Note: the PDK is modified. The flow below ran on ASAP7 with modified .lib files, in which the cells' delays, pin capacitances and power were randomly rescaled. The results are therefore not those of the original ASAP7. The other PDK files (.lef, .gds, wire RC) are unchanged.

===== src/rtl/axis_pkt_arb_pkg.sv =====
// ============================================================================
// Module      : axis_pkt_arb_pkg
// Description : Shared constants for the AXI-Stream packet arbiter: register
//               map, version fields, CONTROL/STATUS bit positions, FIFO word
//               layout and arbiter state encoding.
// Revision    : 1.0 - initial release
// ============================================================================
`default_nettype none

package axis_pkt_arb_pkg;

    localparam logic [31:0] c_REG_CONTROL       = 32'h0000_0000;
    localparam logic [31:0] c_REG_VERSION       = 32'h0000_0004;
    localparam logic [31:0] c_REG_STATUS        = 32'h0000_0008;
    localparam logic [31:0] c_REG_PKTCNT_BASE   = 32'h0000_000C;
    localparam logic [31:0] c_REG_PKTCNT_STRIDE = 32'h0000_0004;

    localparam logic [3:0]  c_VER_MAJOR = 4'd2;
    localparam logic [11:0] c_VER_MINOR = 12'd0;
    localparam logic [15:0] c_VER_REV   = 16'd0;
    localparam logic [31:0] c_VERSION   = {c_VER_MAJOR, c_VER_MINOR, c_VER_REV};

    localparam int c_CTRL_ENABLE_LSB  = 0;
    localparam int c_CTRL_FLUSH_BIT   = 31;
    localparam int c_STATUS_FULL_LSB  = 16;

    // FIFO word is {tuser, tlast, tdata}; sideband offsets sit above tdata
    localparam int c_FW_LAST_OFS = 0;
    localparam int c_FW_USER_OFS = 1;
    localparam int c_FW_SIDEBAND = 2;

    typedef enum logic [0:0] {
        S_IDLE  = 1'b0,
        S_GRANT = 1'b1
    } arb_state_t;

    function automatic int chan_width(input int n);
        return (n > 1) ? $clog2(n) : 1;
    endfunction

endpackage

`default_nettype wire


===== src/rtl/axis_pkt_arb_fifo.sv =====
// ============================================================================
// Module      : axis_pkt_arb_fifo
// Description : Synchronous first-word-fall-through FIFO with flush; one per
//               arbiter input channel.
// Revision    : 1.0 - initial release
// ============================================================================
`default_nettype none

module axis_pkt_arb_fifo #(
    parameter int DEPTH = 8,
    parameter int WIDTH = 34
) (
    input  logic             clk,
    input  logic             rst,
    input  logic             i_flush,
    input  logic             i_wr_en,
    input  logic [WIDTH-1:0] i_wr_data,
    input  logic             i_rd_en,
    output logic [WIDTH-1:0] o_rd_data,
    output logic             o_empty,
    output logic             o_full
);

    localparam int c_AW = $clog2(DEPTH);

    logic [WIDTH-1:0] r_mem [DEPTH];
    logic [c_AW:0]    r_wr_ptr;
    logic [c_AW:0]    r_rd_ptr;
    logic             w_wr;
    logic             w_rd;

    // Flush wins over a same-cycle write so the dropped word never lands
    assign w_wr = i_wr_en && !o_full && !i_flush;
    assign w_rd = i_rd_en && !o_empty && !i_flush;

    always_ff @(posedge clk or posedge rst) begin
        if (rst) begin
            r_wr_ptr <= '0;
            r_rd_ptr <= '0;
        end else if (i_flush) begin
            r_wr_ptr <= '0;
            r_rd_ptr <= '0;
        end else begin
            if (w_wr) r_wr_ptr <= r_wr_ptr + 1'b1;
            if (w_rd) r_rd_ptr <= r_rd_ptr + 1'b1;
        end
    end

    always_ff @(posedge clk) begin
        if (w_wr) r_mem[r_wr_ptr[c_AW-1:0]] <= i_wr_data;
    end

    assign o_rd_data = r_mem[r_rd_ptr[c_AW-1:0]];
    assign o_empty   = (r_wr_ptr == r_rd_ptr);
    assign o_full    = (r_wr_ptr[c_AW] != r_rd_ptr[c_AW]) &&
                       (r_wr_ptr[c_AW-1:0] == r_rd_ptr[c_AW-1:0]);

endmodule

`default_nettype wire


===== src/rtl/axis_pkt_arbiter.sv =====
// ============================================================================
// Module      : axis_pkt_arbiter
// Description : Round-robin packet arbiter merging NUM_CHANNELS AXI-Stream
//               inputs into one output, with a small register interface.
//               Optional per-channel packet counters: AXIS_PKT_ARB_COUNTERS_EN.
// Revision    : 1.0 - initial release
// ============================================================================
`default_nettype none

module axis_pkt_arbiter
    import axis_pkt_arb_pkg::*;
#(
    parameter int NUM_CHANNELS    = 2,
    parameter int AXIS_DATA_WIDTH = 32,
    parameter int FIFO_DEPTH      = 8,
    parameter int ADDR_WIDTH      = 16,
    parameter int DATA_WIDTH      = 32
) (
    input  logic                                  i_axi_clk,
    input  logic                                  i_axi_rst,
    input  logic [ADDR_WIDTH-1:0]                 i_reg_address,
    input  logic                                  i_reg_in_rdy,
    input  logic [DATA_WIDTH-1:0]                 i_reg_in_data,
    output logic                                  o_reg_in_ack_stb,
    input  logic                                  i_reg_out_req,
    output logic                                  o_reg_out_rdy_stb,
    output logic [DATA_WIDTH-1:0]                 o_reg_out_data,
    output logic                                  o_reg_invalid_addr,
    input  logic [NUM_CHANNELS-1:0]               i_axis_in_tuser,
    input  logic [NUM_CHANNELS-1:0]               i_axis_in_tvalid,
    input  logic [NUM_CHANNELS-1:0]               i_axis_in_tlast,
    input  logic [NUM_CHANNELS*AXIS_DATA_WIDTH-1:0] i_axis_in_tdata,
    output logic [NUM_CHANNELS-1:0]               o_axis_in_tready,
    output logic                                  o_axis_out_tuser,
    output logic                                  o_axis_out_tvalid,
    output logic                                  o_axis_out_tlast,
    output logic [AXIS_DATA_WIDTH-1:0]            o_axis_out_tdata,
    output logic [chan_width(NUM_CHANNELS)-1:0]   o_axis_out_tdest,
    input  logic                                  i_axis_out_tready
);

    localparam int c_CW = chan_width(NUM_CHANNELS);
    localparam int c_FW = AXIS_DATA_WIDTH + c_FW_SIDEBAND;

    // ------------------------------------------------------------------
    // Register decode strobes
    // ------------------------------------------------------------------
    logic                    w_wr_stb;
    logic                    w_rd_stb;
    logic                    w_ctrl_wr;
    logic                    w_flush;
    logic                    w_addr_ok;
    logic [DATA_WIDTH-1:0]   w_rd_data;
    logic                    w_unused;

    logic [NUM_CHANNELS-1:0] r_enable;
    logic                    r_ack;
    logic                    r_rdy;
    logic                    r_invalid;
    logic [DATA_WIDTH-1:0]   r_rd_data;

    assign w_wr_stb  = i_reg_in_rdy;
    assign w_rd_stb  = i_reg_out_req && !i_reg_in_rdy;
    assign w_ctrl_wr = w_wr_stb && (i_reg_address == ADDR_WIDTH'(c_REG_CONTROL));
    assign w_flush   = w_ctrl_wr && i_reg_in_data[c_CTRL_FLUSH_BIT];
    assign w_unused  = ^i_reg_in_data;

    // ------------------------------------------------------------------
    // Per-channel FIFOs
    // ------------------------------------------------------------------
    logic [NUM_CHANNELS-1:0] w_fifo_wr;
    logic [NUM_CHANNELS-1:0] w_fifo_rd;
    logic [NUM_CHANNELS-1:0] w_empty;
    logic [NUM_CHANNELS-1:0] w_full;
    logic [NUM_CHANNELS-1:0] w_not_empty;
    logic [c_FW-1:0]         w_fifo_dout [NUM_CHANNELS];

    arb_state_t              r_state;
    arb_state_t              w_state_nxt;
    logic [c_CW-1:0]         r_grant;
    logic [c_CW-1:0]         w_grant_nxt;
    logic [c_CW-1:0]         r_last_grant;
    logic [c_CW-1:0]         w_last_grant_nxt;
    logic                    w_xfer;

    assign o_axis_in_tready = r_enable & ~w_full;
    assign w_fifo_wr        = i_axis_in_tvalid & o_axis_in_tready;
    assign w_not_empty      = ~w_empty;

    genvar g;
    generate
        for (g = 0; g < NUM_CHANNELS; g++) begin : g_chan
            assign w_fifo_rd[g] = w_xfer && (r_grant == c_CW'(g));

            axis_pkt_arb_fifo #(
                .DEPTH (FIFO_DEPTH),
                .WIDTH (c_FW)
            ) u_fifo (
                .clk       (i_axi_clk),
                .rst       (i_axi_rst),
                .i_flush   (w_flush),
                .i_wr_en   (w_fifo_wr[g]),
                .i_wr_data ({i_axis_in_tuser[g], i_axis_in_tlast[g],
                             i_axis_in_tdata[g*AXIS_DATA_WIDTH +: AXIS_DATA_WIDTH]}),
                .i_rd_en   (w_fifo_rd[g]),
                .o_rd_data (w_fifo_dout[g]),
                .o_empty   (w_empty[g]),
                .o_full    (w_full[g])
            );
        end
    endgenerate

    // ------------------------------------------------------------------
    // Output path: head of the granted FIFO, zeroed when not valid
    // ------------------------------------------------------------------
    logic [c_FW-1:0] w_head;
    logic            w_out_valid;
    logic            w_head_last;

    assign w_head      = w_fifo_dout[r_grant];
    assign w_head_last = w_head[AXIS_DATA_WIDTH + c_FW_LAST_OFS];
    assign w_out_valid = (r_state == S_GRANT) && w_not_empty[r_grant];
    assign w_xfer      = w_out_valid && i_axis_out_tready;

    assign o_axis_out_tvalid = w_out_valid;
    assign o_axis_out_tdata  = w_out_valid ? w_head[AXIS_DATA_WIDTH-1:0] : '0;
    assign o_axis_out_tlast  = w_out_valid && w_head_last;
    assign o_axis_out_tuser  = w_out_valid && w_head[AXIS_DATA_WIDTH + c_FW_USER_OFS];
    assign o_axis_out_tdest  = (r_state == S_GRANT) ? r_grant : '0;

    // ------------------------------------------------------------------
    // Round-robin pick: first non-empty channel after the last grant
    // ------------------------------------------------------------------
    logic            w_pick_valid;
    logic [c_CW-1:0] w_pick;
    int              w_pick_idx;

    always_comb begin
        w_pick_valid = 1'b0;
        w_pick       = '0;
        w_pick_idx   = 0;
        // Scan farthest first so the nearest candidate is assigned last
        for (int k = NUM_CHANNELS; k >= 1; k--) begin
            w_pick_idx = (int'(r_last_grant) + k) % NUM_CHANNELS;
            if (w_not_empty[c_CW'(w_pick_idx)]) begin
                w_pick_valid = 1'b1;
                w_pick       = c_CW'(w_pick_idx);
            end
        end
    end

    always_ff @(posedge i_axi_clk or posedge i_axi_rst) begin
        if (i_axi_rst) begin
            r_state      <= S_IDLE;
            r_grant      <= '0;
            r_last_grant <= c_CW'(NUM_CHANNELS - 1);
        end else begin
            r_state      <= w_state_nxt;
            r_grant      <= w_grant_nxt;
            r_last_grant <= w_last_grant_nxt;
        end
    end

    always_comb begin
        w_state_nxt      = r_state;
        w_grant_nxt      = r_grant;
        w_last_grant_nxt = r_last_grant;
        if (w_flush) begin
            w_state_nxt = S_IDLE;
        end else begin
            case (r_state)
                S_IDLE: begin
                    if (w_pick_valid) begin
                        w_state_nxt      = S_GRANT;
                        w_grant_nxt      = w_pick;
                        w_last_grant_nxt = w_pick;
                    end
                end
                S_GRANT: begin
                    if (w_xfer && w_head_last) w_state_nxt = S_IDLE;
                end
                default: w_state_nxt = S_IDLE;
            endcase
        end
    end

    // ------------------------------------------------------------------
    // Optional per-channel packet counters
    // ------------------------------------------------------------------
`ifdef AXIS_PKT_ARB_COUNTERS_EN
    logic [31:0]             r_pkt_cnt [NUM_CHANNELS];
    logic [NUM_CHANNELS-1:0] w_cnt_sel;

    always_ff @(posedge i_axi_clk or posedge i_axi_rst) begin
        if (i_axi_rst) begin
            for (int i = 0; i < NUM_CHANNELS; i++) r_pkt_cnt[i] <= '0;
        end else begin
            for (int i = 0; i < NUM_CHANNELS; i++) begin
                if (w_wr_stb && w_cnt_sel[i])
                    r_pkt_cnt[i] <= '0;
                else if (w_xfer && w_head_last && (r_grant == c_CW'(i)))
                    r_pkt_cnt[i] <= r_pkt_cnt[i] + 32'd1;
            end
        end
    end
`endif

    // ------------------------------------------------------------------
    // Register read/decode
    // ------------------------------------------------------------------
    always_comb begin
        w_addr_ok = 1'b0;
        w_rd_data = '0;
`ifdef AXIS_PKT_ARB_COUNTERS_EN
        w_cnt_sel = '0;
`endif
        if (i_reg_address == ADDR_WIDTH'(c_REG_CONTROL)) begin
            w_addr_ok                        = 1'b1;
            w_rd_data[NUM_CHANNELS-1:0]      = r_enable;
        end else if (i_reg_address == ADDR_WIDTH'(c_REG_VERSION)) begin
            w_addr_ok                        = 1'b1;
            w_rd_data                        = DATA_WIDTH'(c_VERSION);
        end else if (i_reg_address == ADDR_WIDTH'(c_REG_STATUS)) begin
            w_addr_ok                        = 1'b1;
            w_rd_data[NUM_CHANNELS-1:0]      = w_not_empty;
            w_rd_data[c_STATUS_FULL_LSB +: NUM_CHANNELS] = w_full;
        end
`ifdef AXIS_PKT_ARB_COUNTERS_EN
        for (int n = 0; n < NUM_CHANNELS; n++) begin
            if (i_reg_address ==
                ADDR_WIDTH'(c_REG_PKTCNT_BASE + c_REG_PKTCNT_STRIDE * 32'(n))) begin
                w_addr_ok    = 1'b1;
                w_cnt_sel[n] = 1'b1;
                w_rd_data    = DATA_WIDTH'(r_pkt_cnt[n]);
            end
        end
`endif
    end

    always_ff @(posedge i_axi_clk or posedge i_axi_rst) begin
        if (i_axi_rst) begin
            r_enable  <= '0;
            r_ack     <= 1'b0;
            r_rdy     <= 1'b0;
            r_invalid <= 1'b0;
            r_rd_data <= '0;
        end else begin
            r_ack     <= w_wr_stb;
            r_rdy     <= w_rd_stb;
            r_invalid <= (w_wr_stb || w_rd_stb) && !w_addr_ok;
            r_rd_data <= (w_rd_stb && w_addr_ok) ? w_rd_data : '0;
            if (w_ctrl_wr)
                r_enable <= i_reg_in_data[c_CTRL_ENABLE_LSB +: NUM_CHANNELS];
        end
    end

    assign o_reg_in_ack_stb   = r_ack;
    assign o_reg_out_rdy_stb  = r_rdy;
    assign o_reg_out_data     = r_rd_data;
    assign o_reg_invalid_addr = r_invalid;

endmodule

`default_nettype wire


===== config.mk =====
export PLATFORM = asap7
export DESIGN_NAME = axis_pkt_arbiter
export DESIGN_NICKNAME = d
export VERILOG_FILES = /design/src/rtl/axis_pkt_arb_pkg.sv /design/src/rtl/axis_pkt_arb_fifo.sv /design/src/rtl/axis_pkt_arbiter.sv
export SDC_FILE = /design/constraint.sdc
export NUM_CORES = 1
export LEC_CHECK = 0
export BC_NLDM_LIB_FILES = /design/modified/asap7sc7p5t_AO_RVT_FF_nldm_211120.lib /design/modified/asap7sc7p5t_INVBUF_RVT_FF_nldm_220122.lib /design/modified/asap7sc7p5t_OA_RVT_FF_nldm_211120.lib /design/modified/asap7sc7p5t_SIMPLE_RVT_FF_nldm_211120.lib /design/modified/asap7sc7p5t_SEQ_RVT_FF_nldm_220123.lib
export BUFFER_PORTS_ARGS = -buffer_cell BUFx3_ASAP7_75t_R
export CORE_ASPECT_RATIO = 0.7
export CORE_MARGIN = 0.5
export CORE_UTILIZATION = 24
export CORNER = BC
export CTS_BUF_LIST = BUFx4_ASAP7_75t_R
export DETAILED_ROUTE_END_ITERATION = 8
export PLACE_DENSITY = 0.44
export SLEW_MARGIN = 10
export SYNTH_ARGS = -nofsm -noshare
export SYNTH_HDL_FRONTEND = slang
export SYNTH_HIERARCHICAL = 1
export SYNTH_MINIMUM_KEEP_SIZE = 0
export SYNTH_SLANG_ARGS = --single-unit

===== constraint.sdc =====
# times in ps, capacitances in fF
create_clock -name i_axi_clk -period 360 [get_ports i_axi_clk]
set_clock_uncertainty 5 [all_clocks]
set_input_delay 36 -clock i_axi_clk [delete_from_list [all_inputs] [get_ports i_axi_clk]]
set_output_delay 36 -clock i_axi_clk [all_outputs]
set_load 2 [all_outputs]

===== asap7_excerpts/config.mk =====
# From asap7/config.mk (excerpt)
# A value set with ?= is a default, which the design's own settings replace.
export DONT_USE_CELLS          = *x1p*_ASAP7* *xp*_ASAP7*
export DONT_USE_CELLS          += SDF* ICG*
export IO_PLACER_H             ?= M4
export IO_PLACER_V             ?= M5
export MIN_ROUTING_LAYER       ?= M2
export MIN_CLK_ROUTING_LAYER   ?= M4
export MAX_ROUTING_LAYER       ?= M7

===== asap7_excerpts/tech.lef =====
# From asap7/lef/asap7_tech_1x_201209.lef (excerpt)
LAYER M1
  TYPE ROUTING ;
  DIRECTION VERTICAL ;
  PITCH 0.036 ;
  WIDTH 0.018 ;
END M1
LAYER M2
  TYPE ROUTING ;
  DIRECTION HORIZONTAL ;
  WIDTH 0.018 ;
  PITCH 0.045 0.036 ;
END M2
LAYER M3
  TYPE ROUTING ;
  DIRECTION VERTICAL ;
  PITCH 0.036 ;
  WIDTH 0.018 ;
END M3
LAYER M4
  TYPE ROUTING ;
  DIRECTION HORIZONTAL ;
  PITCH 0.048 ;
  WIDTH 0.024 ;
END M4
LAYER M5
  TYPE ROUTING ;
  DIRECTION VERTICAL ;
  PITCH 0.048 ;
  WIDTH 0.024 ;
END M5
LAYER M6
  TYPE ROUTING ;
  DIRECTION HORIZONTAL ;
  PITCH 0.064 ;
  WIDTH 0.032 ;
END M6
LAYER M7
  TYPE ROUTING ;
  DIRECTION VERTICAL ;
  PITCH 0.064 ;
  WIDTH 0.032 ;
  TYPE ROUTING ;
  DIRECTION VERTICAL ;
END M7
# From asap7/lef/asap7sc7p5t_28_R_1x_220121a.lef (excerpt)
SITE asap7sc7p5t
  CLASS CORE ;
  SIZE 0.054 BY 0.270 ;
END asap7sc7p5t

===== asap7_excerpts/setRC.tcl =====
# From asap7/setRC.tcl (excerpt)
# Resistance in kohm and capacitance in fF, per um of wire. Final timing uses extracted values instead.
set_layer_rc -layer M2 -resistance 4.62311E-02 -capacitance 1.84542E-01
set_layer_rc -layer M3 -resistance 3.63251E-02 -capacitance 1.53955E-01
set_layer_rc -layer M4 -resistance 2.03083E-02 -capacitance 1.89434E-01
set_layer_rc -layer M5 -resistance 1.93005E-02 -capacitance 1.71593E-01
set_layer_rc -layer M6 -resistance 1.18619E-02 -capacitance 1.76146E-01
set_layer_rc -layer M7 -resistance 1.25311E-02 -capacitance 1.47030E-01
set_wire_rc -signal -resistance 3.23151E-02 -capacitance 1.73323E-01
set_wire_rc -clock -resistance 5.13971E-02 -capacitance 1.44549E-01

===== asap7_excerpts/modified/cells.lib =====
/* modified .lib (not the original values) */
/* Excerpt of the modified library that the flow read. Cells: for some kinds of gate, the type with
   the most total area after synthesis of the first run. It also covers part of the worst setup path
   after synthesis of the first run. Delay tables are given for some arcs of that path, cut to the
   rows and columns near its slews and loads. The other tables are samples, cut to their first index
   points. Units and nominal conditions, the same in each file, are given once. Other cells,
   attributes and tables are omitted. */
/* /design/modified/asap7sc7p5t_AO_RVT_FF_nldm_211120.lib (modified) */
library (asap7sc7p5t_AO_RVT_FF_nldm_211120) {
  delay_model : table_lookup;
  capacitive_load_unit (1,ff);
  leakage_power_unit : "1pW";
  time_unit : "1ps";
  voltage_unit : "1V";
  input_threshold_pct_fall : 50;
  input_threshold_pct_rise : 50;
  nom_voltage : 0.77;
  output_threshold_pct_fall : 50;
  output_threshold_pct_rise : 50;
  slew_lower_threshold_pct_fall : 10;
  slew_lower_threshold_pct_rise : 10;
  slew_upper_threshold_pct_fall : 90;
  slew_upper_threshold_pct_rise : 90;
  lu_table_template (delay_template_7x7_x1) {
    variable_1 : input_net_transition;
    variable_2 : total_output_net_capacitance;
  }
  power_lut_template (power_template_7x7_x1) {
    variable_1 : input_transition_time;
    variable_2 : total_output_net_capacitance;
  }
  cell (AO21x1_ASAP7_75t_R) {
    area : 0.08748;
    leakage_power () {
      value : 38.5471;
    }
    pin (Y) {
      direction : output;
      function : "(A1 * A2) + (B)";
      max_capacitance : 46.08;
      timing () {
        related_pin : "A1";
        timing_sense : positive_unate;
        timing_type : combinational;
        cell_rise (delay_template_7x7_x1) {
          index_1 ("5, 10, 20");
          index_2 ("0.72, 1.44, 2.88");
          values ( \
            "9.59829, 11.369, 14.5405", \
            "10.2817, 12.0553, 15.2226", \
            "11.4133, 13.2193, 16.4203" \
          );
        }
      }
      internal_power () {
        related_pin : "B";
        when : "(!A1 * !A2)";
        rise_power (power_template_7x7_x1) {
          index_1 ("5, 10, 20");
          index_2 ("0.72, 1.44");
          values ( \
            "0.179371, 0.187809", \
            "0.170758, 0.177702", \
            "0.165715, 0.172009" \
          );
        }
      }
    }
    pin (A1) {
      direction : input;
      capacitance : 0.421605;
    }
    pin (A2) {
      direction : input;
      capacitance : 0.431238;
    }
    pin (B) {
      direction : input;
      capacitance : 0.431435;
    }
  }
}
/* /design/modified/asap7sc7p5t_INVBUF_RVT_FF_nldm_220122.lib (modified) */
library (asap7sc7p5t_INVBUF_RVT_FF_nldm_211120) {
  lu_table_template (delay_template_7x7_x1) {
    variable_1 : input_net_transition;
    variable_2 : total_output_net_capacitance;
  }
  power_lut_template (power_template_7x7_x1) {
    variable_1 : input_transition_time;
    variable_2 : total_output_net_capacitance;
  }
  cell (BUFx2_ASAP7_75t_R) {
    area : 0.0729;
    leakage_power () {
      value : 42.6195;
    }
    pin (Y) {
      direction : output;
      function : "A";
      max_capacitance : 92.16;
      internal_power () {
        related_pin : "A";
        rise_power (power_template_7x7_x1) {
          index_1 ("5, 10, 20");
          index_2 ("1.44, 2.88, 5.76");
          values ( \
            "0.387528, 0.405213, 0.423983", \
            "0.375928, 0.391328, 0.409197", \
            "0.36608, 0.376838, 0.38641" \
          );
        }
      }
    }
    pin (A) {
      direction : input;
      capacitance : 0.55396;
    }
  }
  cell (BUFx6f_ASAP7_75t_R) {
    area : 0.1458;
    pin (Y) {
      direction : output;
      function : "A";
      max_capacitance : 184.32;
      timing () {
        related_pin : "A";
        timing_sense : positive_unate;
        timing_type : combinational;
        cell_rise (delay_template_7x7_x1) {
          index_1 ("5, 10");
          index_2 ("5.76, 11.52");
          values ( \
            "12.492, 15.3413", \
            "14.0119, 16.8366" \
          );
        }
      }
    }
    pin (A) {
      direction : input;
      capacitance : 1.27983;
    }
  }
  cell (INVx1_ASAP7_75t_R) {
    area : 0.04374;
    leakage_power () {
      value : 21.5267;
    }
    pin (Y) {
      direction : output;
      function : "!A";
      max_capacitance : 46.08;
    }
    pin (A) {
      direction : input;
      capacitance : 0.676879;
    }
  }
  cell (INVx3_ASAP7_75t_R) {
    area : 0.0729;
    pin (Y) {
      direction : output;
      function : "!A";
      max_capacitance : 92.16;
      timing () {
        related_pin : "A";
        timing_sense : negative_unate;
        timing_type : combinational;
        cell_fall (delay_template_7x7_x1) {
          index_1 ("10, 20");
          index_2 ("1.44, 2.88");
          values ( \
            "4.73669, 6.27934", \
            "5.87693, 7.98992" \
          );
        }
      }
    }
    pin (A) {
      direction : input;
      capacitance : 1.93986;
    }
  }
}
/* /design/modified/asap7sc7p5t_OA_RVT_FF_nldm_211120.lib (modified) */
library (asap7sc7p5t_OA_RVT_FF_nldm_211120) {
  lu_table_template (delay_template_7x7_x1) {
    variable_1 : input_net_transition;
    variable_2 : total_output_net_capacitance;
  }
  cell (OA21x2_ASAP7_75t_R) {
    area : 0.10206;
    leakage_power () {
      value : 85.243;
    }
    pin (Y) {
      direction : output;
      function : "(A1 * B) + (A2 * B)";
      max_capacitance : 92.16;
      timing () {
        related_pin : "A2";
        timing_sense : positive_unate;
        timing_type : combinational;
        cell_rise (delay_template_7x7_x1) {
          index_1 ("10, 20");
          index_2 ("1.44, 2.88, 5.76");
          values ( \
            "13.44, 15.4966, 19.0331", \
            "15.6482, 17.6995, 21.2376" \
          );
        }
      }
    }
    pin (A1) {
      direction : input;
      capacitance : 0.457584;
    }
    pin (A2) {
      direction : input;
      capacitance : 0.479883;
    }
    pin (B) {
      direction : input;
      capacitance : 0.470878;
    }
  }
}
/* /design/modified/asap7sc7p5t_SIMPLE_RVT_FF_nldm_211120.lib (modified) */
library (asap7sc7p5t_SIMPLE_RVT_FF_nldm_250407) {
  lu_table_template (delay_template_7x7) {
    variable_1 : input_net_transition;
    variable_2 : total_output_net_capacitance;
  }
  cell (AND2x2_ASAP7_75t_R) {
    area : 0.08748;
    pin (Y) {
      direction : output;
      function : "(A * B)";
      max_capacitance : 92.16;
      timing () {
        related_pin : "B";
        timing_sense : positive_unate;
        timing_type : combinational;
        cell_rise (delay_template_7x7) {
          index_1 ("10, 20, 40");
          index_2 ("1.44, 2.88");
          values ( \
            "8.0037, 9.25395", \
            "9.337, 10.5866", \
            "11.1, 12.3749" \
          );
        }
      }
    }
    pin (A) {
      direction : input;
      capacitance : 0.441111;
    }
    pin (B) {
      direction : input;
      capacitance : 0.450069;
    }
  }
  cell (AND3x1_ASAP7_75t_R) {
    area : 0.08748;
    cell_leakage_power : 34.8204;
    leakage_power () {
      value : 34.8204;
    }
    pin (Y) {
      direction : output;
      function : "(A * B * C)";
      max_capacitance : 46.08;
    }
    pin (A) {
      direction : input;
      capacitance : 0.509591;
    }
    pin (B) {
      direction : input;
      capacitance : 0.477709;
    }
    pin (C) {
      direction : input;
      capacitance : 0.503425;
    }
  }
  cell (NAND2x1_ASAP7_75t_R) {
    area : 0.08748;
    cell_leakage_power : 61.3392;
    leakage_power () {
      value : 61.3392;
    }
    pin (Y) {
      direction : output;
      function : "(!A) + (!B)";
      max_capacitance : 46.08;
      timing () {
        related_pin : "A";
        timing_sense : negative_unate;
        timing_type : combinational;
        cell_rise (delay_template_7x7) {
          index_1 ("5, 10");
          index_2 ("0.72, 1.44");
          values ( \
            "4.11012, 5.17132", \
            "4.97881, 6.04635" \
          );
        }
      }
    }
    pin (A) {
      direction : input;
      capacitance : 0.733706;
    }
    pin (B) {
      direction : input;
      capacitance : 0.734774;
    }
  }
  cell (NOR2x1_ASAP7_75t_R) {
    area : 0.08748;
    cell_leakage_power : 35.7809;
    leakage_power () {
      value : 35.7809;
    }
    pin (Y) {
      direction : output;
      function : "(!A * !B)";
      max_capacitance : 46.08;
      timing () {
        related_pin : "B";
        timing_sense : negative_unate;
        timing_type : combinational;
        cell_rise (delay_template_7x7) {
          index_1 ("10, 20, 40");
          index_2 ("1.44, 2.88");
          values ( \
            "9.1472, 12.8483", \
            "11.5454, 15.8773", \
            "14.6526, 20.309" \
          );
        }
      }
    }
    pin (A) {
      direction : input;
      capacitance : 0.958707;
    }
    pin (B) {
      direction : input;
      capacitance : 0.971687;
    }
  }
  cell (OR3x1_ASAP7_75t_R) {
    area : 0.08748;
    cell_leakage_power : 32.0349;
    leakage_power () {
      value : 32.0349;
    }
    pin (Y) {
      direction : output;
      function : "(A) + (B) + (C)";
      max_capacitance : 46.08;
    }
    pin (A) {
      direction : input;
      capacitance : 0.509882;
    }
    pin (B) {
      direction : input;
      capacitance : 0.478286;
    }
    pin (C) {
      direction : input;
      capacitance : 0.504089;
    }
  }
  cell (OR4x1_ASAP7_75t_R) {
    area : 0.10206;
    pin (Y) {
      direction : output;
      function : "(A) + (B) + (C) + (D)";
      max_capacitance : 46.08;
      timing () {
        related_pin : "D";
        timing_sense : positive_unate;
        timing_type : combinational;
        cell_rise (delay_template_7x7) {
          index_1 ("5, 10");
          index_2 ("0.72, 1.44");
          values ( \
            "8.85195, 10.5636", \
            "10.0823, 11.7891" \
          );
        }
      }
    }
    pin (A) {
      direction : input;
      capacitance : 0.512405;
    }
    pin (B) {
      direction : input;
      capacitance : 0.478643;
    }
    pin (C) {
      direction : input;
      capacitance : 0.477621;
    }
    pin (D) {
      direction : input;
      capacitance : 0.491746;
    }
  }
  cell (TIEHIx1_ASAP7_75t_R) {
    area : 0.04374;
    cell_leakage_power : 0.691877;
    leakage_power () {
      value : 0.691877;
    }
    pin (H) {
      direction : output;
      function : "1";
    }
  }
  cell (XOR2x2_ASAP7_75t_R) {
    area : 0.16038;
    cell_leakage_power : 107.25;
    leakage_power () {
      value : 107.25;
    }
    pin (Y) {
      direction : output;
      function : "(A * !B) + (!A * B)";
      max_capacitance : 92.16;
      timing () {
        related_pin : "B";
        timing_sense : non_unate;
        timing_type : combinational;
        cell_rise (delay_template_7x7) {
          index_1 ("10, 20");
          index_2 ("1.44, 2.88");
          values ( \
            "15.997, 17.6512", \
            "17.8619, 19.5147" \
          );
        }
      }
    }
    pin (A) {
      direction : input;
      capacitance : 1.0257;
    }
    pin (B) {
      direction : input;
      capacitance : 1.11419;
    }
  }
}
/* /design/modified/asap7sc7p5t_SEQ_RVT_FF_nldm_220123.lib (modified) */
library (asap7sc7p5t_SEQ_RVT_FF_nldm_220123) {
  lu_table_template (delay_template_7x7) {
    variable_1 : input_net_transition;
    variable_2 : total_output_net_capacitance;
  }
  power_lut_template (passive_power_template_7x1) {
    variable_1 : input_transition_time;
  }
  cell (DFFASRHQNx1_ASAP7_75t_R) {
    area : 0.37908;
    pin (QN) {
      direction : output;
      function : "IQN";
      max_capacitance : 46.08;
      timing () {
        related_pin : "CLK";
        timing_sense : non_unate;
        timing_type : rising_edge;
        cell_fall (delay_template_7x7) {
          index_1 ("5, 10");
          index_2 ("0.72, 1.44");
          values ( \
            "22.2787, 24.6688", \
            "23.2133, 25.6065" \
          );
        }
      }
    }
    pin (CLK) {
      direction : input;
      capacitance : 0.392459;
    }
    pin (D) {
      direction : input;
      capacitance : 0.486275;
    }
    pin (RESETN) {
      direction : input;
      capacitance : 0.626269;
    }
    pin (SETN) {
      direction : input;
      capacitance : 0.908279;
    }
    ff (IQN,IQNN) {
      clear : "!SETN";
      clocked_on : "CLK";
      next_state : "!D";
      preset : "!RESETN";
    }
  }
  cell (DFFHQNx1_ASAP7_75t_R) {
    area : 0.2916;
    leakage_power () {
      value : 91.9258;
    }
    pin (QN) {
      direction : output;
      function : "IQN";
      max_capacitance : 46.08;
    }
    pin (CLK) {
      direction : input;
      capacitance : 0.407168;
      internal_power () {
        when : "(!D * !QN)";
        fall_power (passive_power_template_7x1) {
          index_1 ("5, 10");
          values ( \
            "1.24819, 1.23812" \
          );
        }
      }
    }
    pin (D) {
      direction : input;
      capacitance : 0.484653;
    }
    ff (IQN,IQNN) {
      clocked_on : "CLK";
      next_state : "!D";
    }
  }
}

The following results are with the modified .lib, not the original.
# ---- Use of the excerpt's cells after synthesis of the first run
# cell_type n total_area_um2
set synth_cell_usage {}
lappend synth_cell_usage {DFFHQNx1 544 158.630}
lappend synth_cell_usage {AO21x1 558 48.814}
lappend synth_cell_usage {BUFx2 450 32.805}
lappend synth_cell_usage {AND3x1 353 30.880}
lappend synth_cell_usage {INVx1 581 25.413}
lappend synth_cell_usage {OA21x2 242 24.699}
lappend synth_cell_usage {OR3x1 243 21.258}
lappend synth_cell_usage {NAND2x1 221 19.333}
lappend synth_cell_usage {DFFASRHQNx1 29 10.993}
lappend synth_cell_usage {NOR2x1 81 7.086}
lappend synth_cell_usage {AND2x2 74 6.474}
lappend synth_cell_usage {BUFx6f 35 5.103}
lappend synth_cell_usage {OR4x1 14 1.429}
lappend synth_cell_usage {XOR2x2 8 1.283}
lappend synth_cell_usage {TIEHIx1 3 0.131}
lappend synth_cell_usage {INVx3 1 0.073}
lappend synth_cell_usage {{types not in the excerpt (23)} 503 53.348}
lappend synth_cell_usage {{all cells} 3940 447.752}

# ---- Cell delays on the worst setup path before layout of the first run
# No wires, ideal clock.
dict set report synth_path_start {
  kind {register to register}
  launch_clock_arrival_ps 0.0
}
# cell_type arc edges input_slew_ps load_fF arc_delay_ps
set synth_arcs {}
lappend synth_arcs {DFFASRHQNx1 {CLK to QN} {rise to fall} 0.0 0.67 21.2}
lappend synth_arcs {BUFx3 {A to Y} {fall to fall} 8.5 5.50 16.9}
lappend synth_arcs {XOR2x2 {B to Y} {fall to rise} 12.0 0.96 15.8}
lappend synth_arcs {OR4x1 {D to Y} {rise to rise} 4.8 1.28 10.1}
lappend synth_arcs {BUFx6f {A to Y} {rise to rise} 8.2 7.55 14.3}
lappend synth_arcs {INVx3 {A to Y} {rise to fall} 10.6 2.55 6.0}
lappend synth_arcs {BUFx6f {A to Y} {fall to fall} 6.9 7.66 14.4}
lappend synth_arcs {BUFx3 {A to Y} {fall to fall} 9.6 5.77 17.5}
lappend synth_arcs {NOR2x1 {B to Y} {fall to rise} 12.4 2.45 12.4}
lappend synth_arcs {AND2x2 {B to Y} {rise to rise} 18.0 0.55 8.3}
lappend synth_arcs {BUFx2 {A to Y} {rise to rise} 3.0 4.50 16.4}
lappend synth_arcs {INVx1 {A to Y} {rise to fall} 15.9 2.21 11.0}
lappend synth_arcs {OR5x1 {E to Y} {fall to fall} 14.0 0.55 25.4}
lappend synth_arcs {BUFx2 {A to Y} {fall to fall} 8.2 5.63 19.7}
lappend synth_arcs {NOR2x2 {B to Y} {fall to rise} 16.5 4.22 12.8}
lappend synth_arcs {BUFx3 {A to Y} {rise to rise} 17.3 4.80 18.1}
lappend synth_arcs {OA21x2 {A2 to Y} {rise to rise} 12.6 0.48 12.7}
dict set report synth_capture {
  t_arrival_ps 252.9
  required_time_ps 345.9
  setup_slack_ps 93.0
}

The following results are with the modified .lib, not the original.
==> summary.txt, run 1 <==
Outcome
  – Run status: finished, final reports clean

GRT
  – Largest net degree at the start of global routing: 152
  – Overflow after GRT: 0
  – Number of global-route vias before repair: 28,400
  – Overall global routing resource usage: 7.54%
  – First-pass GRT wire length: 17.9 mm

Placement
  – DPL Wire Length: 6.95 mm
  – Placer Congestion: 0.527
  – Placed Cells: 3,878
  – PortBufs: 139

Timing
  – Max Slew Vio Count: 0
  – Fmax: 2870 MHz
  – Final setup fails: 0
  – Final Cycle Share: 96.9%
  – Hold violation count in the final report: 0
  – Fin Setup TNS: 0 ps
  – Slew Limit Headroom: 27.2%
  – RSZ-0062 raised after global routing: no
  – Worst-margin pin slew: 233 ps
  – Post-route minimum period: 349 ps

Worst setup path
  – CP max FO: 71
  – Crit end category: output pin
  – CP max stage delay: 52 ps
  – CP Class: reg2out
  – Crit-path cells: BUFx6f, OA211x2, OR3x1, OA21x2, AO21x1, AND2x2, BUFx3
  – Crit start category: register
  – Critical-path top delay cell: OA211x2
  – Critical path arrival: 308 ps
  – Worst EP required: 319 ps
  – R2r setup slk: 51 ps

Route
  – WL M2: 5.97 mm
  – DRC errors left: 0
  – Vias per Instance: 7.41
  – Post-Route WL: 12.7 mm
  – Avg WL per Cell: 2.85 um
  – Vias: 33,000
  – DR pass1 iterations: 4
  – DRT antenna net count: 0
  – M3 wire len: 5.48 mm
  – DRT iter0 DRCs: 589
  – M4 WL: 961 um

Synthesis
  – Yosys top cell area share: 35.4%
  – Most frequent cell after synthesis: INVx1
  – Top cells by area, synth: DFFHQNx1 (35%), AO21x1 (11%), BUFx2 (7.3%)
  – Syn avg cell area: 0.114 um^2
  – FF+latch count, synth: 573
  – Yosys warns: 34
  – Post-synth top cells: INVx1 (581), AO21x1 (558), DFFHQNx1 (544)
  – Syn Std Cell Area: 448 um^2
  – Sequential area share after synthesis: 37.9%
  – Post-Syn Instances: 3,940
  – Ys flop type: DFFHQNx1
  – Area leader, netlist: DFFHQNx1
  – Post-synth ARST share: 5.06%
  – Synth unique cells: 39

Finish
  – Final core utilization: 25.2%
  – Diodes inserted: 0
  – Non-filler cells, final: 4,455
  – Share of cells above drive strength 1: 32.0%
  – Area Overhead vs Synth: 4.18%
  – Final net count: 4,113

Floorplanning
  – Number of I/O pins: 196
  – Die area: 0.00195 mm^2
  – Row cnt: 133
  – Core Box Area: 0.00185 mm^2
  – Die span in x: 52.6 um
  – Die H: 37.1 um
  – Initial Util: 24.2%

Clock tree
  – H-tree depth: 3
  – CTS buffer count: 90
  – CTS Sinks: 573
  – CTS tree: done
  – Worst-path clk slew: 13 ps
  – Clock Tree Buf Depth: 3
  – Clock root cell: BUFx4
  – Clock latency on the worst-skew pair: 82 ps

Hold path
  – Hold crit path type: in2reg

Power
  – Worst IR drop on VDD: 0.00785 V
  – Power Dens Cells: 43,400 mW/mm^2
  – Tot Pwr: 0.0202 W
  – Leakage power: 162 nW

Run
  – Max_cap viols: 0
## worst max-delay path: cells and delay by family, from the launching register on
family	cells	cell delay (ps)
flops	1	40
simple gates	2	24
buf+inv	2	37
compound gates	3	76
## flip-flops by register name, indices dropped and copies added (netlist names)
name,count
r_state,1
o_reg_out_rdy_stb,1
r_enable,2
g_chan.u_fifo/r_mem,544
r_grant,1
g_chan.u_fifo/r_rd_ptr,8
r_last_grant,1
g_chan.u_fifo/r_wr_ptr,8
o_reg_in_ack_stb,1
o_reg_invalid_addr,1
o_reg_out_data,5
## final timing paths
kind	start	to	depth (start not counted)
max in group asynchronous	i_axi_rst	r_last_grant	6
worst min-delay path	i_axis_in_tdata[11]	g_chan[0].u_fifo/r_mem[5][11]	6
min in group asynchronous	i_axi_rst	g_chan[0].u_fifo/r_wr_ptr[0]	6
worst max-delay path	g_chan[1].u_fifo/r_rd_ptr[1]	o_axis_out_tdata[11]	7
worst max register to register	g_chan[1].u_fifo/r_rd_ptr[1]	g_chan[1].u_fifo/r_mem[7][17]	7
worst min register to register	r_last_grant	r_last_grant	1
## routing by layer
metal / part of all wire (%) / GRT usage, % / up-vias
M6: 0.0079 / 0 / 0
M4: 7.6 / 1.94 / 273
M7: 0 / 0 / -
M5: 2.1 / 1.19 / 2
M2: 47 / 20.3 / 18600
M3: 43 / 13.5 / 1544
M1: - / - / 12600
## logic make-up after synthesis
logic type / Yosys count / share of synthesized area (%)
AO/OA/AOI/OAI: 1052 / 23.0
flip-flops: 573 / 37.9
AND/OR/NAND/NOR: 1015 / 20.1
other: 4 / 0.0391
buffers and inverters: 1285 / 18.5
XOR/XNOR: 11 / 0.397
## layout by cell type, fill, tap and decap left out, drive strengths merged
| cell | synthesis | layout |
|---|---|---|
| BUF | 702 | 741 |
| INV | 583 | 606 |
| AO21 | 558 | 558 |
| DFFHQN | 544 | 544 |
| AND3 | 353 | 353 |
| OR3 | 243 | 243 |
| OA21 | 242 | 242 |
| NAND2 | 223 | 223 |
| OA211 | 208 | 208 |
| NOR2 | 87 | 87 |
| AND2 | 74 | 74 |
| AOI21 | 36 | 36 |
| DFFASRHQN | 29 | 29 |
| TIEHI | 3 | 29 |
| TIELO | 1 | 27 |
| OR4 | 15 | 15 |
| AND4 | 8 | 8 |
| XOR2 | 8 | 8 |
| AND5 | 6 | 6 |
| OR5 | 3 | 3 |
| AO22 | 3 | 3 |
| XNOR2 | 3 | 3 |
| OAI21 | 2 | 2 |
| OR2 | 2 | 2 |
| OA22 | 1 | 1 |
| NOR3 | 1 | 1 |
| AO32 | 1 | 1 |
| AOI211 | 1 | 1 |
## per-stage QoR
stage	hold WS (ps)	instance area (um^2)	setup WS, ps
6_report	11.9	466	11.3
5_1_grt	1.00	466	2.63
4_1_cts	0.0315	466	0.364
3_5_place_dp	17.9	421	67.8
2_1_floorplan	17.2	450	93.0
3_3_place_gp	18.2	421	67.7
## report_power, final
part	leakage [nW]	total [W]	switching [W]	internal, W
Sequential	53.3	0.00835	0.000570	0.00778
Combinational	103	0.00956	0.00334	0.00622
Clock	5.28	0.00232	0.000804	0.00152
## area by class of cell
| type | count | area (um^2) |
|---|---|---|
| Clock buffer | 133 | 13.6 |
| Clock inverter | 23 | 1.11 |
| Fill cell | 8624 | 1390 |
| Inverter | 583 | 25.6 |
| Multi-Input combinational cell | 2078 | 195 |
| Sequential cell | 573 | 170 |
| Tap cell | 401 | 11.7 |
| Tie cell | 56 | 2.45 |
| Timing Repair Buffer | 608 | 47.5 |
## repair_timing
item	CTS	global route
endpoints found under the hold margin	601	0
resized for setup	0	6
hold buffers	421	0
endpoints found under the setup margin	0	23
setup buffers	0	0
Power figures use the tool's default switching activity.
==> inputs of run 2 (changes only) <==
==> constraint.sdc (replaced) <==
# times in ps, capacitances in fF
create_clock -name i_axi_clk -period 360 [get_ports i_axi_clk]
set_clock_uncertainty 5 [all_clocks]
set_input_delay 90 -clock i_axi_clk [delete_from_list [all_inputs] [get_ports i_axi_clk]]
set_output_delay 90 -clock i_axi_clk [all_outputs]
set_load 2 [all_outputs]
The following results are with the modified .lib, not the original.
==> summary.txt, run 2 (same netlist as run 1, synthesis figures left out) <==
Outcome
  – Run status: complete, but fails checks
  – Violated checks: setup timing

Placement
  – DPL Wire Length: 7.14 mm
  – PortBufs: 139
  – Placed Area: 423 um^2
  – Placer Congestion: 0.530

Route
  – M3 wire len: 5.60 mm
  – DRC errors left: 0
  – Vias: 32,200
  – DRT antenna net count: 0
  – WL M2: 6.15 mm
  – DR pass1 iterations: 4
  – Vias per Instance: 7.83
  – DRT iter0 DRCs: 767
  – M4 WL: 1.09 mm
  – Avg WL per Cell: 3.20 um
  – Post-Route WL: 13.2 mm

Timing
  – Slew Limit Headroom: 17.4%
  – Worst Setup Slack, final: -3.88 ps
  – Fmax: 2750 MHz
  – Max Slew Vio Count: 0
  – Worst-margin pin slew: 264 ps
  – Post-route minimum period: 364 ps
  – Final Cycle Share: 101%
  – Hold violation count in the final report: 0
  – RSZ-0062 raised after global routing: yes
  – Final setup fails: 9
  – Fin Setup TNS: -17.2 ps
  – Hold Slack: 17.2 ps

Worst setup path
  – CP max stage delay: 32 ps
  – Critical path arrival: 269 ps
  – Crit end category: output pin
  – Crit-path cells: BUFx6f, BUFx12f, BUFx16f, NAND2x1, OA211x2, OR3x1, OA21x2, AND2x2, AO21x2, AND2x2, BUFx6f
  – FF-to-FF path depth: 10
  – Critical-path top delay cell: DFFASRHQNx1
  – CP Class: reg2out
  – Crit start category: register
  – Worst path depth: 11
  – CP max FO: 5
  – Largest delay share family, worst path: buffers and inverters
  – Worst EP required: 265 ps
  – CP bufs+invs: 4

GRT
  – Overall global routing resource usage: 7.61%
  – First-pass GRT wire length: 17.9 mm
  – Overflow after GRT: 0
  – Number of global-route vias before repair: 26,700
  – Largest net degree at the start of global routing: 100

Power
  – Leakage power: 161 nW
  – Power Dens Cells: 46,500 mW/mm^2
  – Worst IR drop on VDD: 0.00843 V

Floorplanning
  – Die H: 37.1 um
  – Number of I/O pins: 196
  – Die span in x: 52.6 um
  – Die area: 0.00195 mm^2
  – Core Box Area: 0.00185 mm^2
  – Initial Util: 24.2%
  – Row cnt: 133

Clock tree
  – Clock Tree Buf Depth: 3
  – Clock latency on the worst-skew pair: 83 ps
  – H-tree depth: 3
  – Worst-path clk slew: 13 ps
  – CTS buffer count: 90
  – CTS Sinks: 573
  – Clock root cell: BUFx4
  – CTS tree: done

Finish
  – Largest register FFs: 544
  – Final core utilization: 24.4%
  – Most common cell after layout, fill and taps aside: INVx1
  – Area Overhead vs Synth: 1.12%
  – Share of cells above drive strength 1: 26.4%
  – Most frequent cells in the layout: INVx1 (588), AO21x1 (554), DFFHQNx1 (544)
  – Finished Cell Area: 453 um^2
  – Final net count: 3,775
  – Diodes inserted: 0

Hold path
  – Hold crit path type: in2reg
  – Hold Crit Depth: 2

Run
  – Max_cap viols: 0
-- run 2: final timing paths --
check                           slack [ps]                         start                       endpoint
worst max-delay path                    -4  g_chan[0].u_fifo/r_rd_ptr[1]           o_axis_out_tdata[18]
worst min-delay path                    17                  i_reg_in_rdy               o_reg_in_ack_stb
worst max register to register          64  g_chan[1].u_fifo/r_rd_ptr[1]  g_chan[1].u_fifo/r_mem[5][15]
worst min register to register          19                  r_last_grant                   r_last_grant
max in group asynchronous              295                     i_axi_rst                   r_last_grant
min in group asynchronous               25                     i_axi_rst   g_chan[0].u_fifo/r_rd_ptr[1]
-- run 2: per-stage QoR --
step / setup slack (ps) / cells / power (W)
floorplan: 77.2 / 3992 / 0.0184
global placement: 34.7 / 3891 / 0.0176
detailed placement: 35.7 / 3891 / 0.0176
CTS: -9.60 / 4093 / 0.0206
global route: -19.2 / 4120 / 0.0216
finish: -3.88 / 4120 / 0.0210
-- run 2: worst register-to-register path: stages (launching register included) --
cell and delay, ps:
DFFASRHQNx1 29, BUFx6f 17, XOR2x2 15, OR4x2 27, INVx5 24, NOR2x1 18, AND2x2 11, NAND2x1 9
OR4x1 38, NOR2x2 58, OA21x2 40
-- run 2: power breakdown --
part           internal, W  switching [W]  leakage (nW)
Clock              0.00159       0.000812          5.56
Sequential         0.00778       0.000566          53.3
Combinational      0.00678        0.00352           102
Total               0.0161        0.00490           161
-- run 2: final cells by class --
cell class | instances | area, um^2
fillers | 8364 | 1400
multi-input cells | 2084 | 196
flip-flops and latches | 573 | 170
repair buffers | 264 | 31.8
inverters | 583 | 25.7
clock buffers | 139 | 14.2
well taps | 401 | 11.7
tie cells | 56 | 2.45
clock inverters | 20 | 1.09
-- run 2: timing repair --
| action | 4_1_cts | 5_1_grt |
|---|---|---|
| gates cloned | 20 | 20 |
| gates resized for setup | 87 | 89 |
| setup endpoints to repair | 36 | 36 |
| pin swaps | 12 | 20 |
| endpoints found under the hold margin | 3 | 0 |
| setup buffers | 20 | 8 |
| hold buffers | 3 | 0 |
-- run 2: per-layer routing --
metal / part of all wire, % / GRT usage (%)
M6: 0 / 0
M7: 0 / 0
M3: 43 / 13.5
M5: 2.6 / 1.42
M4: 8.3 / 2.16
M2: 47 / 20.2
==> inputs of run 3 (changes only) <==
PLACE_DENSITY = 0.5   (was 0.44)
The following results are with the modified .lib, not the original.
==> summary.txt, run 3 (same netlist as run 1, synthesis figures left out) <==
Outcome
  – Run status: complete, but fails checks
  – Violated checks: setup timing

Timing
  – Post-route minimum period: 363 ps
  – Worst-margin pin slew: 258 ps
  – Hold Slack: 13.1 ps
  – Hold violation count in the final report: 0
  – Worst Setup Slack, final: -2.95 ps
  – Final setup fails: 3
  – RSZ-0062 raised after global routing: yes
  – Final Cycle Share: 101%
  – Slew Limit Headroom: 19.5%
  – Fmax: 2760 MHz
  – Max Slew Vio Count: 0

Run
  – Max_cap viols: 0

Placement
  – Placed Area: 424 um^2
  – DPL Wire Length: 7.05 mm
  – Placer Congestion: 0.529
  – PortBufs: 139
  – Placed Cells: 3,905

Route
  – Max Used Layer: M5
  – M3 wire len: 5.39 mm
  – DRT antenna net count: 0
  – Post-Route WL: 12.7 mm
  – Vias per Instance: 7.77
  – DR pass1 iterations: 4
  – M4 WL: 1.32 mm
  – Vias: 32,000
  – WL M2: 5.56 mm
  – Avg WL per Cell: 3.08 um
  – DRT iter0 DRCs: 663
  – DRC errors left: 0

Clock tree
  – Clock latency on the worst-skew pair: 82 ps
  – Worst-path clk slew: 14 ps
  – H-tree depth: 3
  – Clock root cell: BUFx4
  – CTS Sinks: 573
  – CTS buffer count: 89
  – Clock Tree Buf Depth: 3
  – CTS tree: done

Floorplanning
  – Row cnt: 133
  – Die area: 0.00195 mm^2
  – Initial Util: 24.2%
  – Number of I/O pins: 196
  – Core Box Area: 0.00185 mm^2
  – Die span in x: 52.6 um
  – Die H: 37.1 um

GRT
  – First-pass GRT wire length: 17.4 mm
  – Overall global routing resource usage: 7.41%
  – Largest net degree at the start of global routing: 145
  – Overflow after GRT: 0
  – Number of global-route vias before repair: 26,600

Finish
  – Final net count: 3,780
  – Largest register FFs: 544
  – Most frequent cells in the layout: INVx1 (590), AO21x1 (556), DFFHQNx1 (544)
  – Final core utilization: 24.4%
  – Area Overhead vs Synth: 0.736%
  – FILL cells: 8,316
  – Most common cell after layout, fill and taps aside: INVx1
  – Non-filler cells, final: 4,116
  – Diodes inserted: 0
  – Finished Cell Area: 451 um^2
  – Share of cells above drive strength 1: 26.1%

Hold path
  – Hold crit path type: in2reg
  – Hold Startpoint: i_reg_address[3]

Worst setup path
  – Worst EP required: 265 ps
  – CP max FO: 5
  – Critical path origin: g_chan[0].u_fifo/r_rd_ptr[1]
  – Crit end category: output pin
  – CP Class: reg2out
  – Crit start category: register
  – Critical path arrival: 268 ps
  – Reg-to-reg critical path startpoint: g_chan[1].u_fifo/r_rd_ptr[1]

Power
  – Leakage power: 160 nW
  – Worst IR drop on VDD: 0.0125 V
  – Power Dens Cells: 46,200 mW/mm^2
run 3: what timing repair did:
action	CTS	global route
gates resized for setup	99	67
hold buffers	1	0
cloned	22	10
pin swaps	18	23
setup buffers	23	12
endpoints found under the setup margin	36	34
endpoints found under the hold margin	1	0
run 3: worst paths after layout:
| kind | end | slack, ps | cells after the start |
|---|---|---|---|
| worst max-delay path | o_axis_out_tdata[3] | -3 | 11 |
| worst min-delay path | o_reg_out_data[17] | 13 | 2 |
| worst max register to register | g_chan[1].u_fifo/r_mem[5][11] | 57 | 10 |
| worst min register to register | r_last_grant | 19 | 1 |
| max in group asynchronous | r_last_grant | 294 | 2 |
| min in group asynchronous | g_chan[0].u_fifo/r_rd_ptr[3] | 24 | 2 |
run 3: area by class of cell:
class	instances	area, um^2	share of cell area (%)
inverters	583	25.7	5.69
flip-flops and latches	573	170	37.6
tie cells	56	2.45	0.543
multi-input cells	2084	196	43.4
well taps	401	11.7	2.59
clock inverters	19	0.948	0.210
repair buffers	270	31.6	7.00
clock buffers	130	13.3	2.94
run 3: where the power goes:
group          total, W  switching (W)  internal (W)
combinational    0.0102        0.00348       0.00673
clock           0.00228       0.000797       0.00148
sequential      0.00835       0.000570       0.00778
run 3: through the flow:
stage / setup slack [ps] / setup TNS, ps / power (W)
finish: -2.95 / -5.24 / 0.0208
global route: -20.6 / -382 / 0.0214
CTS: -9.73 / -114 / 0.0205
detailed placement: 34.1 / 0 / 0.0177
global placement: 33.2 / 0 / 0.0177
floorplan: 77.2 / 0 / 0.0184
run 3: layer usage:
layer	track usage, %	up-vias
M6	0	0
M5	1.76	0
M3	13.1	1901
M1	-	11900
M2	19.0	17900
M7	0	-
M4	2.53	293
run 3: critical path, cell delays in order, from the launching register on:
cell	delay (ps)
DFFASRHQNx1	32
BUFx6f	17
BUFx12f	14
BUFx12f	16
NAND2x1	3
OA211x2	19
AO21x1	14
OA21x2	16
AND2x2	7
AO21x1	14
AND2x2	8
BUFx6f	11
